==> src/rtl/alu_arbiter_if.sv <==
// alu_arbiter_if: requester, shared-ALU and status signals of the two-port ALU arbiter
interface alu_arbiter_if;
    logic       req0, req1;
    logic [2:0] op0, op1;
    logic [7:0] a0, b0, a1, b1;
    logic [7:0] alu_result;
    logic       alu_zero;
    logic [2:0] alu_op;
    logic [7:0] alu_a, alu_b;
    logic       gnt0, gnt1;
    logic       done0, done1;
    logic [7:0] result_out;
    logic       zero_out;
    logic       err;
    logic       busy;

    modport slave (
        input  req0, req1, op0, op1, a0, b0, a1, b1, alu_result, alu_zero,
        output alu_op, alu_a, alu_b, gnt0, gnt1, done0, done1, result_out, zero_out, err, busy
    );

    modport master (
        output req0, req1, op0, op1, a0, b0, a1, b1, alu_result, alu_zero,
        input  alu_op, alu_a, alu_b, gnt0, gnt1, done0, done1, result_out, zero_out, err, busy
    );
endinterface

==> src/rtl/alu_arbiter.sv <==
// alu_arbiter: round-robin arbiter sharing one external ALU between two requesters
module alu_arbiter (
    input logic          clk,
    input logic          reset,
    alu_arbiter_if.slave bus
);
    typedef enum logic [1:0] {IDLE, ISSUE, WAIT, DONE} state_t;

    state_t     state;
    logic       last, owner;
    logic [2:0] op_l;
    logic [7:0] a_l, b_l;
    logic       win, valid_w, valid_l;
    logic [2:0] op_w;
    logic [7:0] a_w, b_w;

    // pick the winner (alternate on contention) and classify opcodes
    always_comb begin
        win     = (bus.req0 & bus.req1) ? ~last : bus.req1;
        op_w    = win ? bus.op1 : bus.op0;
        a_w     = win ? bus.a1 : bus.a0;
        b_w     = win ? bus.b1 : bus.b0;
        valid_w = (op_w != 3'b000) && (op_w != 3'b111);
        valid_l = (op_l != 3'b000) && (op_l != 3'b111);
    end

    // IDLE -> ISSUE -> WAIT -> DONE sequencer with registered outputs
    always_ff @(posedge clk) begin
        if (reset) begin
            state          <= IDLE;
            last           <= 1'b1;
            owner          <= 1'b0;
            op_l           <= '0;
            a_l            <= '0;
            b_l            <= '0;
            bus.alu_op     <= '0;
            bus.alu_a      <= '0;
            bus.alu_b      <= '0;
            bus.gnt0       <= 1'b0;
            bus.gnt1       <= 1'b0;
            bus.done0      <= 1'b0;
            bus.done1      <= 1'b0;
            bus.result_out <= '0;
            bus.zero_out   <= 1'b0;
            bus.err        <= 1'b0;
            bus.busy       <= 1'b0;
        end else begin
            case (state)
                IDLE: if (bus.req0 | bus.req1) begin
                    state      <= ISSUE;
                    last       <= win;
                    owner      <= win;
                    op_l       <= op_w;
                    a_l        <= a_w;
                    b_l        <= b_w;
                    bus.gnt0   <= ~win;
                    bus.gnt1   <= win;
                    bus.busy   <= 1'b1;
                    bus.alu_op <= valid_w ? op_w : 3'b000;
                    bus.alu_a  <= a_w;
                    bus.alu_b  <= b_w;
                end
                ISSUE: begin
                    state    <= WAIT;
                    bus.gnt0 <= 1'b0;
                    bus.gnt1 <= 1'b0;
                end
                WAIT: begin
                    state          <= DONE;
                    bus.alu_op     <= '0;
                    bus.alu_a      <= '0;
                    bus.alu_b      <= '0;
                    bus.result_out <= (!valid_l || (op_l == 3'b011 && a_l == b_l)) ? 8'h00 : bus.alu_result;
                    bus.zero_out   <= (op_l == 3'b110) && bus.alu_zero;
                    bus.err        <= !valid_l;
                    bus.done0      <= ~owner;
                    bus.done1      <= owner;
                end
                DONE: begin
                    state     <= IDLE;
                    bus.done0 <= 1'b0;
                    bus.done1 <= 1'b0;
                    bus.busy  <= 1'b0;
                end
                default: state <= IDLE;
            endcase
        end
    end
endmodule

==> src/flat_wrapper.sv <==
// flat-port wrapper written by rule: the top's interface ports become plain ports
module alu_arbiter_flat 
  (clk, reset, bus_req0, bus_req1, bus_op0, bus_op1, bus_a0, bus_b0, bus_a1, bus_b1, bus_alu_result, bus_alu_zero, bus_alu_op, bus_alu_a, bus_alu_b, bus_gnt0, bus_gnt1, bus_done0, bus_done1, bus_result_out, bus_zero_out, bus_err, bus_busy);
  alu_arbiter_if bus_i ();
  input logic clk;
  input logic reset;
  input wire logic [$bits(bus_i.req0)-1:0] bus_req0;
  input wire logic [$bits(bus_i.req1)-1:0] bus_req1;
  input wire logic [$bits(bus_i.op0)-1:0] bus_op0;
  input wire logic [$bits(bus_i.op1)-1:0] bus_op1;
  input wire logic [$bits(bus_i.a0)-1:0] bus_a0;
  input wire logic [$bits(bus_i.b0)-1:0] bus_b0;
  input wire logic [$bits(bus_i.a1)-1:0] bus_a1;
  input wire logic [$bits(bus_i.b1)-1:0] bus_b1;
  input wire logic [$bits(bus_i.alu_result)-1:0] bus_alu_result;
  input wire logic [$bits(bus_i.alu_zero)-1:0] bus_alu_zero;
  output wire logic [$bits(bus_i.alu_op)-1:0] bus_alu_op;
  output wire logic [$bits(bus_i.alu_a)-1:0] bus_alu_a;
  output wire logic [$bits(bus_i.alu_b)-1:0] bus_alu_b;
  output wire logic [$bits(bus_i.gnt0)-1:0] bus_gnt0;
  output wire logic [$bits(bus_i.gnt1)-1:0] bus_gnt1;
  output wire logic [$bits(bus_i.done0)-1:0] bus_done0;
  output wire logic [$bits(bus_i.done1)-1:0] bus_done1;
  output wire logic [$bits(bus_i.result_out)-1:0] bus_result_out;
  output wire logic [$bits(bus_i.zero_out)-1:0] bus_zero_out;
  output wire logic [$bits(bus_i.err)-1:0] bus_err;
  output wire logic [$bits(bus_i.busy)-1:0] bus_busy;
  assign bus_i.req0 = bus_req0;
  assign bus_i.req1 = bus_req1;
  assign bus_i.op0 = bus_op0;
  assign bus_i.op1 = bus_op1;
  assign bus_i.a0 = bus_a0;
  assign bus_i.b0 = bus_b0;
  assign bus_i.a1 = bus_a1;
  assign bus_i.b1 = bus_b1;
  assign bus_i.alu_result = bus_alu_result;
  assign bus_i.alu_zero = bus_alu_zero;
  assign bus_alu_op = bus_i.alu_op;
  assign bus_alu_a = bus_i.alu_a;
  assign bus_alu_b = bus_i.alu_b;
  assign bus_gnt0 = bus_i.gnt0;
  assign bus_gnt1 = bus_i.gnt1;
  assign bus_done0 = bus_i.done0;
  assign bus_done1 = bus_i.done1;
  assign bus_result_out = bus_i.result_out;
  assign bus_zero_out = bus_i.zero_out;
  assign bus_err = bus_i.err;
  assign bus_busy = bus_i.busy;
  alu_arbiter u_core (.clk(clk), .reset(reset), .bus(bus_i));
endmodule
==> config.mk <==
export PLATFORM = asap7
export DESIGN_NAME = alu_arbiter_flat
export DESIGN_NICKNAME = d
export VERILOG_FILES = /design/src/rtl/alu_arbiter_if.sv /design/src/rtl/alu_arbiter.sv /design/src/flat_wrapper.sv
export SDC_FILE = /design/constraint.sdc
export NUM_CORES = 1
export LEC_CHECK = 0
export BUFFER_PORTS_ARGS = -buffer_cell BUFx2_ASAP7_75t_R
export CORE_ASPECT_RATIO = 1.1
export CORE_MARGIN = 1
export CORE_UTILIZATION = 50
export CORNER = TC
export DETAILED_ROUTE_END_ITERATION = 10
export MAX_ROUTING_LAYER = M5
export PLACE_DENSITY_LB_ADDON = 0.1
export SLEW_MARGIN = 5
export SYNTH_ARGS = -nofsm -noshare
export SYNTH_HDL_FRONTEND = slang
export SYNTH_SLANG_ARGS = --single-unit
export TNS_END_PERCENT = 100
==> constraint.sdc <==
# times in ps, capacitances in fF
create_clock -name clk -period 335 [get_ports clk]
set_clock_uncertainty 10 [all_clocks]
set_input_delay 0 -clock clk [delete_from_list [all_inputs] [get_ports clk]]
set_output_delay 0 -clock clk [all_outputs]
set_load 0.5 [all_outputs]
## Word level (Yosys, flattened, before mapping)

Cells that the tools add are included.

| storage, ports and cells | value |
|---|---|
| bits in writable memories | 0 |
| bits in registers | 57 |
| bits of input ports | 51 |
| ROM bits | 0 |
| memories | 0 |
| output and inout port bits | 34 |
| latch bits | 0 |

| cells by class | value |
|---|---|
| reductions and logical operators | 17 |
| divide/modulo/power cells | 0 |
| $add $sub $neg | 0 |
| multipliers | 0 |
| bitwise gates (word level) | 5 |
| magnitude comparators | 0 |
| shift-type cells | 0 |
| mux-type cells | 22 |
| equal/unequal tests | 9 |

Operator list:

| cell | count |
|---|---|
| 2-to-1 mux 8 bit | 5 |
| case mux 8 bit (2 select lines) | 2 |
| case mux 1 bit (2 select lines) | 5 |
| 2-to-1 mux 3 bit | 3 |
| == test 8 bit | 1 |
| case mux 2 bit (4 select lines) | 1 |
| AND reduction 2 bit | 4 |
| nonzero test 2 bit | 4 |
| inequality test 3 bit, second input constant | 2 |
| case mux 3 bit (2 select lines) | 1 |
| nonzero test 3 bit | 2 |
| == test 2 bit, second input constant | 2 |
| logical AND 1 bit | 4 |
| 2-to-1 mux 1 bit | 4 |
| == test 3 x 2 -> 1 bit, second input constant | 1 |
| == test 3 bit, second input constant | 1 |
| inverter 1 bit | 3 |
| == test 2 x 1 -> 1 bit, second input constant | 1 |
| zero test 2 bit | 1 |
| 2-to-1 mux 2 bit | 1 |
| inequality test 2 x 1 -> 1 bit, second input constant | 1 |
| AND 1 bit | 1 |
| zero test 1 bit | 1 |
| logical OR 1 bit | 1 |
| bitwise OR 1 bit | 1 |

## Depth between registers and ports, before layout

Gate-level depths: netlist (run 1).

| logic depth | value |
|---|---|
| depth in word-level cells | 8 |
| mapped depth | 6 |

## Worst setup path before layout (run 1)

OpenSTA, ideal clock, no wires.

| timing | value |
|---|---|
| kind | reg-to-reg |
| from | reg u_core.state[1] |
| to | reg, netlist name u_core.bus.result_out[0] |
| setup time | 20.5 ps |
| cell stages (with the launch flop) | 6 |
| period minus slack after synthesis | 248.0 ps |
| setup slack | 87.0 ps |
| data arrival time | 217.5 ps |
| cells stage by stage | DFFHQNx1 INVx1 AND2x2 AND3x1 AND3x2 AO32x1 |

| between the ends | value |
|---|---|
| cells in the longest elaborated chain, start to end | 1 |

RTL lines:

| what | line | source |
|---|---|---|
| start, declared | alu_arbiter.sv:9 | `state_t state;` |
| start signal, assigned | alu_arbiter.sv:30 | `state <= IDLE;` |
| start signal, assigned | alu_arbiter.sv:50 | `state <= ISSUE;` |
| start signal, assigned | alu_arbiter.sv:64 | `state <= WAIT;` |
| == test 2 bit | alu_arbiter.sv:48 | `case (state)` |

No other way between the ends.
A chain may end at the register's enable or synchronous reset.

## Final worst setup path (run 1)

| timing | value |
|---|---|
| from | reg u_core.state[0] |
| to | reg, netlist name u_core.bus.alu_b[7] |

| between the ends | value |
|---|---|
| cells in the longest elaborated chain, start to end | 3 |

RTL lines:

| what | line |
|---|---|
| == test 2 bit or zero test 2 bit (tied branches) | alu_arbiter.sv:48 |
| nonzero test 2 bit (no source line) or inequality test 2 x 1 -> 1 bit (tied branches) | - |
| AND reduction 2 bit (no source line) | - |

Parallel ways exist; a longest one is shown, timed or not.

==> metrics.txt, run 1 <==
largest net degree at the start of global routing=34; Ports=85; 1st-pass router iterations=4; Slew Viols, Final=0; Yosys cell types=23; DP Area=roughly 48 µm²; CTS tree=done; crit path launch type=register; CP Buf/Inv Count=2; sequential share of the synthesized area=about two fifths; critical path's top delay family=simple AND/OR/NAND/NOR gates; Critical Path Most Common Cell=AND2x2; net switching power=0.000154 W; die height=11.4 µm; clk sinks=57; most frequent cell after synthesis=DFFHQNx1; synthesized instance count=320; CP Capture Type=register; crit-path cells=AND2x2 > AND2x2 > AND2x2 > AO32x1 > BUFx2 > OA21x2 > BUFx2; drt total wl=884 µm; number of port buffers=84; register area=between 15 and 20 µm²; ys async rst share=0%; switching part of the total=27.5%; Remaining DRCs=0; setup TNS=0 ps; status=complete, no violations; H-tree Lvls=3; critical path class=register to register; Peak supply drop=3.22 mV; Worst-Margin Slew=around 150 ps; Slew headroom=a little over half; uppermost layer routed=M5; Post-Route Utilization=71.8%; Detail Route M4 WL=approximately 80 µm; CP max-delay cell=DFFHQNx1; TritonCTS Buffers=9; M3 Routed Length=404 µm; Synth area leader=DFFHQNx1; CP max stage delay=82 ps; multi-input logic area=20.3 µm²; overall die width=10.6 µm; Core ar.=78.3 µm²; global-route wire length before repair=roughly 1400 µm; fin nets=540; Final Hold Viols=0; vias in the first global route=3242; wl on M2=353 µm; setup bufs post-CTS=0; Sequential Power Share=42.1%; HP Class=primary input to register; Starting Density=51.8%; Total GRT Usage=11.9%; top cell type's share of synthesized area=41.0%; Worst EP arrival=338 ps; Internal Power=0.000405 W; Synth Register Bits=57; combinational power share=23.9%; Diodes inserted=0; Ys Warns=1; syn avg cell area=0.127 µm²; root buffer cell=BUFx2; # fillers=423; Crit Path Max Fanout=14; clock transition at the registers of the reported paths=32 ps; Mapped Nets=between 300 and 400; die footprint=121 µm²; Post-synth top cells=DFFHQNx1, INVx1, AO21x1, AOI21x1, OA211x2; final setup violation count=0; post-DP HPWL=between 500 and 600 µm; Initial DRC Count=~90; RSZ-0062 raised after global routing=false; CTS max path bufs=2; mapped cell area=40.6 µm²; fin crit share=87.5%; num rows=34; CP required=379 ps; post-route cell area=56.2 µm²; share of cells above drive strength 1=between 50% and 60%; final critical-path required period=roughly 300 ps; routed len/inst=1.57 µm; Clk pwr share=around 34%; most area-consuming cells after synthesis=DFFHQNx1, AOI21x1, AO21x1, OA211x2, INVx1; Max-Cap Viols=0; Worst-Skew Late Latency=62 ps; post-route ant nets=0; top achievable clock speed=3410 MHz; pwr/cell area=9940 nW/µm²; Via Count=3370; Layout area overhead=38.6%; vias per cell=6.00; P_leak=50.3 nW; ys flop type=DFFHQNx1; RD Place Congestion=about 0.55; Congestion Overflow GR=0
[layer usage]
| layer | GRT usage, % | vias up |
|---|---|---|
| M7 | - | - |
| M6 | - | 0 |
| M5 | 4.41 | 0 |
| M4 | 2.79 | 53 |
| M3 | 16.9 | 173 |
| M2 | 20.7 | 1722 |
| M1 | - | 1422 |
[cells in the final DEF, fill, tap and decap left out]
cell and count:
OR4x1 2, AO32x1 10, XOR2x2 8, AO21x1 36, OA211x2 22, OAI22x1 3, BUFx4f 1, BUFx3 7
AND2x2 10, NAND2x1 21, OR5x1 1, AND3x2 1, AO22x1 2, BUFx2 182, INVx1 45, AOI211x1 3
INVx3 1, AOI21x1 30, OAI21x1 1, OA21x2 11, DFFHQNx1 57, AND3x1 7, NOR2x1 7, BUFx10 1
INVx5 2, BUFx24 2, OR2x2 16, OR3x1 5
[power groups by stage]
stage / clock network [W] / logic, W / registers [W]
final: 0.000190 / 0.000134 / 0.000235
after CTS: 0.000192 / 0.000133 / 0.000235
after global routing: 0.000199 / 0.000140 / 0.000236
after detailed placement: 0 / 0.000114 / 0.000244
after floorplan: 0 / 0.0000891 / 0.000242
after global placement: 0 / 0.000114 / 0.000244
[stage by stage]
| stage | std cells | hold slack [ps] | worst slack (ps) | total power [W] |
|---|---|---|---|---|
| after floorplan | 320 | -3.05 | 87.0 | 0.000331 |
| after global placement | 457 | 13.9 | 70.5 | 0.000358 |
| after detailed placement | 457 | 14.1 | 67.3 | 0.000359 |
| after CTS | 562 | 0.0251 | 42.6 | 0.000561 |
| after global routing | 562 | 0.0176 | 31.6 | 0.000575 |
| final | 562 | 2.76 | 41.8 | 0.000559 |
[tightest hold or removal path: stages]
cell and delay [ps]:
BUFx2 13, OA211x2 22, AO21x1 14, NAND2x1 12, AOI21x1 12
[path summary, 6_finish.rpt]
path                                 startpoint             endpoint  slack (ps)  depth (start not counted)
worst max-delay path            u_core.state[0]  u_core.bus.alu_b[7]          42                          7
worst min-delay path                  bus_a1[2]        u_core.a_l[2]           3                          5
worst max register to register  u_core.state[0]  u_core.bus.alu_b[7]          42                          7
worst min register to register   u_core.bus.err       u_core.bus.err          48                          1
[cells by family after synthesis]
family | after synthesis | share of synthesized area [%]
compound gates | 118 | 31.7
xor+xnor | 8 | 3.16
buf+inv | 67 | 8.95
flops | 57 | 41.0
simple gates | 70 | 15.3
[flip-flops by register name, summed over array words and instances (netlist names)]
signal and flops:
u_core.b_l 8, u_core.bus.alu_a 8, u_core.bus.gnt0 1, u_core.bus.result_out 8, u_core.last 1, u_core.bus.alu_op 3, u_core.op_l 3, u_core.bus.zero_out 1
u_core.bus.gnt1 1, u_core.bus.busy 1, u_core.owner 1, u_core.a_l 8, u_core.bus.done0 1, u_core.bus.err 1, u_core.bus.alu_b 8, u_core.bus.done1 1
u_core.state 2
[timing repair]
action,in CTS,in global routing
hold endpoints to repair,49,0
hold buffers,89,0
resized for setup,0,0
[area by class of cell]
cell class,count,share of cell area [%]
tap,68,3.53
sequential,57,29.5
clock buffer,13,3.29
multi-input combinational,196,36.1
inverter,45,3.50
timing repair buffer,180,23.5
clock inverter,3,0.492
(Power assumes the default switching activity.)
==> run 2, diff against run 1 <==
- CORE_ASPECT_RATIO: 1.1 -> not set
==> run 2 against run 1 <==
  * Critical path depth is the same
  * Worst hold slack improved by 0.77 ps
  * Highest routed layer unchanged
  * Largest power group unchanged
  * Clock power up 3%
==> metrics.txt, run 2 (synthesized netlist as in run 1, its figures left out) <==
Final Hold Viols=0 (unchanged); Final Total Pwr=0.000565 W (+1.0%); Diodes inserted=0 (unchanged); top achievable clock speed=3170 MHz (-7.1%); hold path depth=5 (unchanged); critical path's top delay family=buffers and inverters; Post-Place Cells=455 (-0.44%); num rows=33 (-2.9%); Final WS setup=19.3 ps (-22.4 ps); number of port buffers=84 (unchanged); Crit path depth=7 (unchanged); HP Class=primary input to register; RSZ-0062 raised after global routing=false; setup TNS=0 ps (unchanged); root buffer cell=BUFx2; Worst-Margin Slew=142 ps (-11.2 ps); CP Capture Type=register; global-route wire length before repair=1480 µm (+1.9%); CP required=378 ps (about the same); 1st-pass router iterations=4 (unchanged); GR Util M3=17.8% (+0.80 points); drt total wl=898 µm (+1.6%); share of cells above drive strength 1=53.5% (+0.094 points); overall die width=11.0 µm (+4.0%); crit-path cells=AND2x2 > AND2x2 > BUFx3 > OA211x2 > BUFx2 > AOI211x1 > BUFx2; routing usage on M4=2.91% (+0.11 points); CTS tree=done; Slew Viols, Final=0 (unchanged); final setup violation count=0 (unchanged); RD Place Congestion=0.549 (+0.68%); die footprint=121 µm² (about the same); routing usage on M2=20.3% (-0.37 points); clk sinks=57 (unchanged); Slew headroom=55.7% (+3.5 points); routed len/inst=1.60 µm (+1.8%); largest net degree at the start of global routing=34 (unchanged); vias per cell=6.15 (+2.6%); vias in the first global route=3372 (+4.0%); pwr/cell area=10000 nW/µm² (+0.84%); commonest non-fill, non-tap cell in the layout=BUFx2; Ports=85 (unchanged); fin nets=541 (+0.19%); status=complete, no violations; CP Buf/Inv Count=3 (+1); critical path class=register to register; Layout area overhead=38.8%; Initial DRC Count=72 (-18%); dpl ws=62.7 ps (-4.60 ps); Worst-Skew Late Latency=62 ps (about the same); Congestion Overflow GR=0 (unchanged); die height=11.0 µm (-3.8%); Total GRT Usage=12.2% (+0.29 points); Crit Path Max Fanout=15 (+1); Worst EP arrival=359 ps (+21 ps); most frequent cells in the layout=BUFx2, DFFHQNx1, INVx1; H-tree Lvls=3 (unchanged); # fillers=431 (+1.9%); CTS max path bufs=2 (unchanged); reg2reg path depth=7 (unchanged); clock transition at the registers of the reported paths=29 ps (-2 ps); Core ar.=79.9 µm² (+2.0%); Peak supply drop=3.63 mV (+13%); Most Used Layer, Global Route=M2; Max-Cap Viols=0 (unchanged); TritonCTS Buffers=9 (unchanged); Via Count=3450 (+2.4%); fin crit share=94.2% (+6.7 points); setup bufs post-CTS=0 (unchanged); final critical-path required period=316 ps (+22.4 ps); P_leak=50.5 nW (+0.37%); CP max stage delay=80 ps (-2 ps); CP max-delay cell=DFFHQNx1; post-DP HPWL=590 µm (+1.6%); Starting Density=50.8% (-1.0 points); post-route ant nets=0 (unchanged); crit path launch type=register; non-filler cells, final=561 (-0.18%); Remaining DRCs=0 (unchanged)
[run 2: cell count changes in the layout (fill, tap and decap cells not counted), sizes merged]
cell / change
BUF: +3
INV: -2
[run 2: area by class of cell]
| cell class | instances | area, µm² | share of cell area [%] |
|---|---|---|---|
| clock inverter | 1 | 0.0729 | 0.129 |
| inverter | 45 | 1.97 | 3.49 |
| multi-input combinational | 196 | 20.3 | 36.1 |
| tap | 66 | 1.92 | 3.42 |
| timing repair buffer | 181 | 13.3 | 23.6 |
| sequential | 57 | 16.6 | 29.5 |
| clock buffer | 15 | 2.13 | 3.78 |
[run 2: per-stage QoR]
step / util, % / cell area [µm²] / hold WS (ps)
3_3_place_gp: 59.6 / 47.6 / 13.9
4_1_cts: 70.1 / 56.0 / 0.0848
3_5_place_dp: 59.6 / 47.6 / 14.0
2_1_floorplan: - / 40.6 / -3.05
6_report: 70.5 / 56.3 / 3.53
5_1_grt: 70.5 / 56.3 / 0.0571
[run 2: layer usage]
layer  up-vias  wire [µm]
M5           0         52
M2        1803        351
M7           -          0
M3         176        417
M6           0          0
M1        1424          -
M4          47         76
[run 2: timing repair]
| item | 4_1_cts | 5_1_grt |
|---|---|---|
| hold endpoints to repair | 57 | 5 |
| hold buffers | 85 | 5 |
| gates resized for setup | 0 | 0 |
[run 2: report_power, final]
part	switching (W)	internal [W]	total [W]
clock	0.0000761	0.000120	0.000196
sequential	0.0000115	0.000224	0.000236
combinational	0.0000606	0.0000723	0.000133
[run 2: path summary, 6_finish.rpt]
path / slack, ps / startpoint / to
worst min-delay path: 4 / bus_a1[4] / u_core.a_l[4]
worst max register to register: 19 / u_core.state[0] / u_core.op_l[2]
worst min register to register: 48 / u_core.bus.err / u_core.bus.err
worst max-delay path: 19 / u_core.state[0] / u_core.op_l[2]
[run 2: tightest hold or removal path, delay by kind of cell]
family	cells	cell delay, ps
AND/OR/NAND/NOR	1	12
AO/OA/AOI/OAI	3	48
buffers and inverters	1	13
==> run 3, diff against run 2 <==
- CELL_PAD_IN_SITES_DETAIL_PLACEMENT: not set -> 1
- CELL_PAD_IN_SITES_GLOBAL_PLACEMENT: not set -> 1
- CORE_UTILIZATION: 50 -> 41
==> run 3 against run 2 <==
  * First-iteration DRC count grew 8.3%
  * Register-to-register slack improved by 12 ps
  * Core utilization shrank 13 points
  * Critical path type unchanged
  * Largest power group unchanged
  * Highest routed layer unchanged
==> metrics.txt, run 3 (synthesized netlist as in run 1, its figures left out) <==
status=complete, no violations; post-DP HPWL=673 µm (+14%); Worst-Skew Late Latency=61 ps (about the same); global-route wire length before repair=1600 µm (+8.3%); CP max-delay cell=DFFHQNx1; wl on M2=422 µm (+20%); CTS tree=done; PostCTS Resize Cnt=0 (unchanged); root buffer cell=BUFx2; die height=11.9 µm (+8.5%); fin nets=537 (-0.74%); Crit Path Max Fanout=15 (unchanged); clock transition at the registers of the reported paths=28 ps (about the same); M3 Routed Length=469 µm (+12%); commonest non-fill, non-tap cell in the layout=BUFx2; crit path launch type=register; post-route cell area=55.7 µm² (-1.2%); largest net degree at the start of global routing=27 (-21%); Slew Viols, Final=0 (unchanged); most frequent cells in the layout=BUFx2, DFFHQNx1, INVx1; drt total wl=1020 µm (+14%); crit-path cells=AND2x2 > AND2x2 > AND2x2 > AO32x1 > BUFx2 > OA21x2 > BUFx2; P_leak=49.2 nW (-2.6%); RD Place Congestion=0.572 (+4.2%); final critical-path required period=303 ps (-12.5 ps); DP Area=47.8 µm² (+0.55%); Worst-Margin Slew=114 ps (-28.1 ps); setup bufs post-CTS=0 (unchanged); number of port buffers=84 (unchanged); Via Count=3443 (-0.20%); clk sinks=57 (unchanged); critical path class=register to register; overall die width=11.9 µm (+8.5%); top achievable clock speed=3300 MHz (+4.1%); vias in the first global route=3431 (+1.7%); post-route ant nets=0 (unchanged); Peak supply drop=2.76 mV (-24%); H-tree Lvls=3 (unchanged); Core ar.=96.1 µm² (+20%); Max-Cap Viols=0 (unchanged); num rows=36 (+9.1%); vias per cell=6.12 (-0.56%); setup TNS=0 ps (unchanged); Ports=85 (unchanged); cts hold-fix bufs=83 (-2.4%); CP Capture Type=register; Layout area overhead=37.2%; HP Class=primary input to register; TritonCTS Buffers=9 (unchanged); # fillers=756 (+75%); 1st-pass router iterations=2 (-2); Initial DRC Count=78 (+8.3%); share of cells above drive strength 1=53.2% (-0.38 points); RSZ-0062 raised after global routing=false; CP required=375 ps (-3 ps); fin crit share=90.5% (-3.7 points); die footprint=143 µm² (+18%); Congestion Overflow GR=0 (unchanged); Worst EP arrival=343 ps (-16 ps); uppermost layer routed=M5; CP Buf/Inv Count=2 (-1); pwr/cell area=9360 nW/µm² (-6.7%); critical path's top delay family=simple AND/OR/NAND/NOR gates; CP max stage delay=82 ps (+2 ps); CTS max path bufs=2 (unchanged); Starting Density=42.2% (-8.6 points); Total GRT Usage=11.8% (-0.37 points); Critical Path Most Common Cell=AND2x2; Slew headroom=64.5% (+8.8 points); Diodes inserted=0 (unchanged); Remaining DRCs=0 (unchanged); final setup violation count=0 (unchanged); Detail Route M4 WL=76 µm (unchanged); Final Hold Viols=0 (unchanged); routed len/inst=1.82 µm (+14%)
[run 3: worst paths after layout]
kind | end | cells past startpoint | startpoint | slack, ps
worst max-delay path | u_core.bus.alu_b[7] | 7 | u_core.state[0] | 32
worst min register to register | u_core.bus.err | 1 | u_core.bus.err | 49
worst min-delay path | u_core.a_l[0] | 5 | bus_a1[0] | 3
worst max register to register | u_core.bus.alu_b[7] | 7 | u_core.state[0] | 32
[run 3: power breakdown]
| part | internal, W | leakage [nW] | switching, W |
|---|---|---|---|
| registers | 0.000224 | 12.7 | 0.0000116 |
| clock network | 0.0000805 | 1.94 | 0.0000710 |
| logic | 0.0000715 | 34.5 | 0.0000621 |
[run 3: worst reg2reg max path: cells and delay by family, from the launching register on]
kind                   cells  stage delay, ps
buffers and inverters      2              38
AO/OA/AOI/OAI              2              47
AND/OR/NAND/NOR            3             117
flip-flops                 1              82
[run 3: stage by stage]
step / hold slack, ps / power [W] / utilization, % / std cells / setup slack [ps]
floorplan: -3.05 / 0.000331 / - / 320 / 87.0
global placement: 13.8 / 0.000359 / 49.8 / 462 / 69.8
detailed placement: 14.2 / 0.000360 / 49.8 / 462 / 61.4
CTS: 0.533 / 0.000523 / 57.8 / 561 / 35.3
global route: 0.374 / 0.000537 / 58.0 / 563 / 24.2
finish: 3.40 / 0.000521 / 58.0 / 563 / 31.8
[run 3: cell type report]
cell class,instances,area (µm²),area share (%)
Timing Repair Buffer,177,13.0,23.4
Clock buffer,16,1.65,2.96
Inverter,45,1.97,3.53
Sequential cell,57,16.6,29.9
Tap cell,72,2.10,3.77
Multi-Input combinational cell,196,20.3,36.5
[run 3: routing by layer]
layer  GRT usage [%]  vias to the layer above
M4              3.31                       49
M1                 -                     1416
M6                 -                        0
M2              19.7                     1823
M3              17.4                      155
M5              4.05                        0
M7                 -                        -
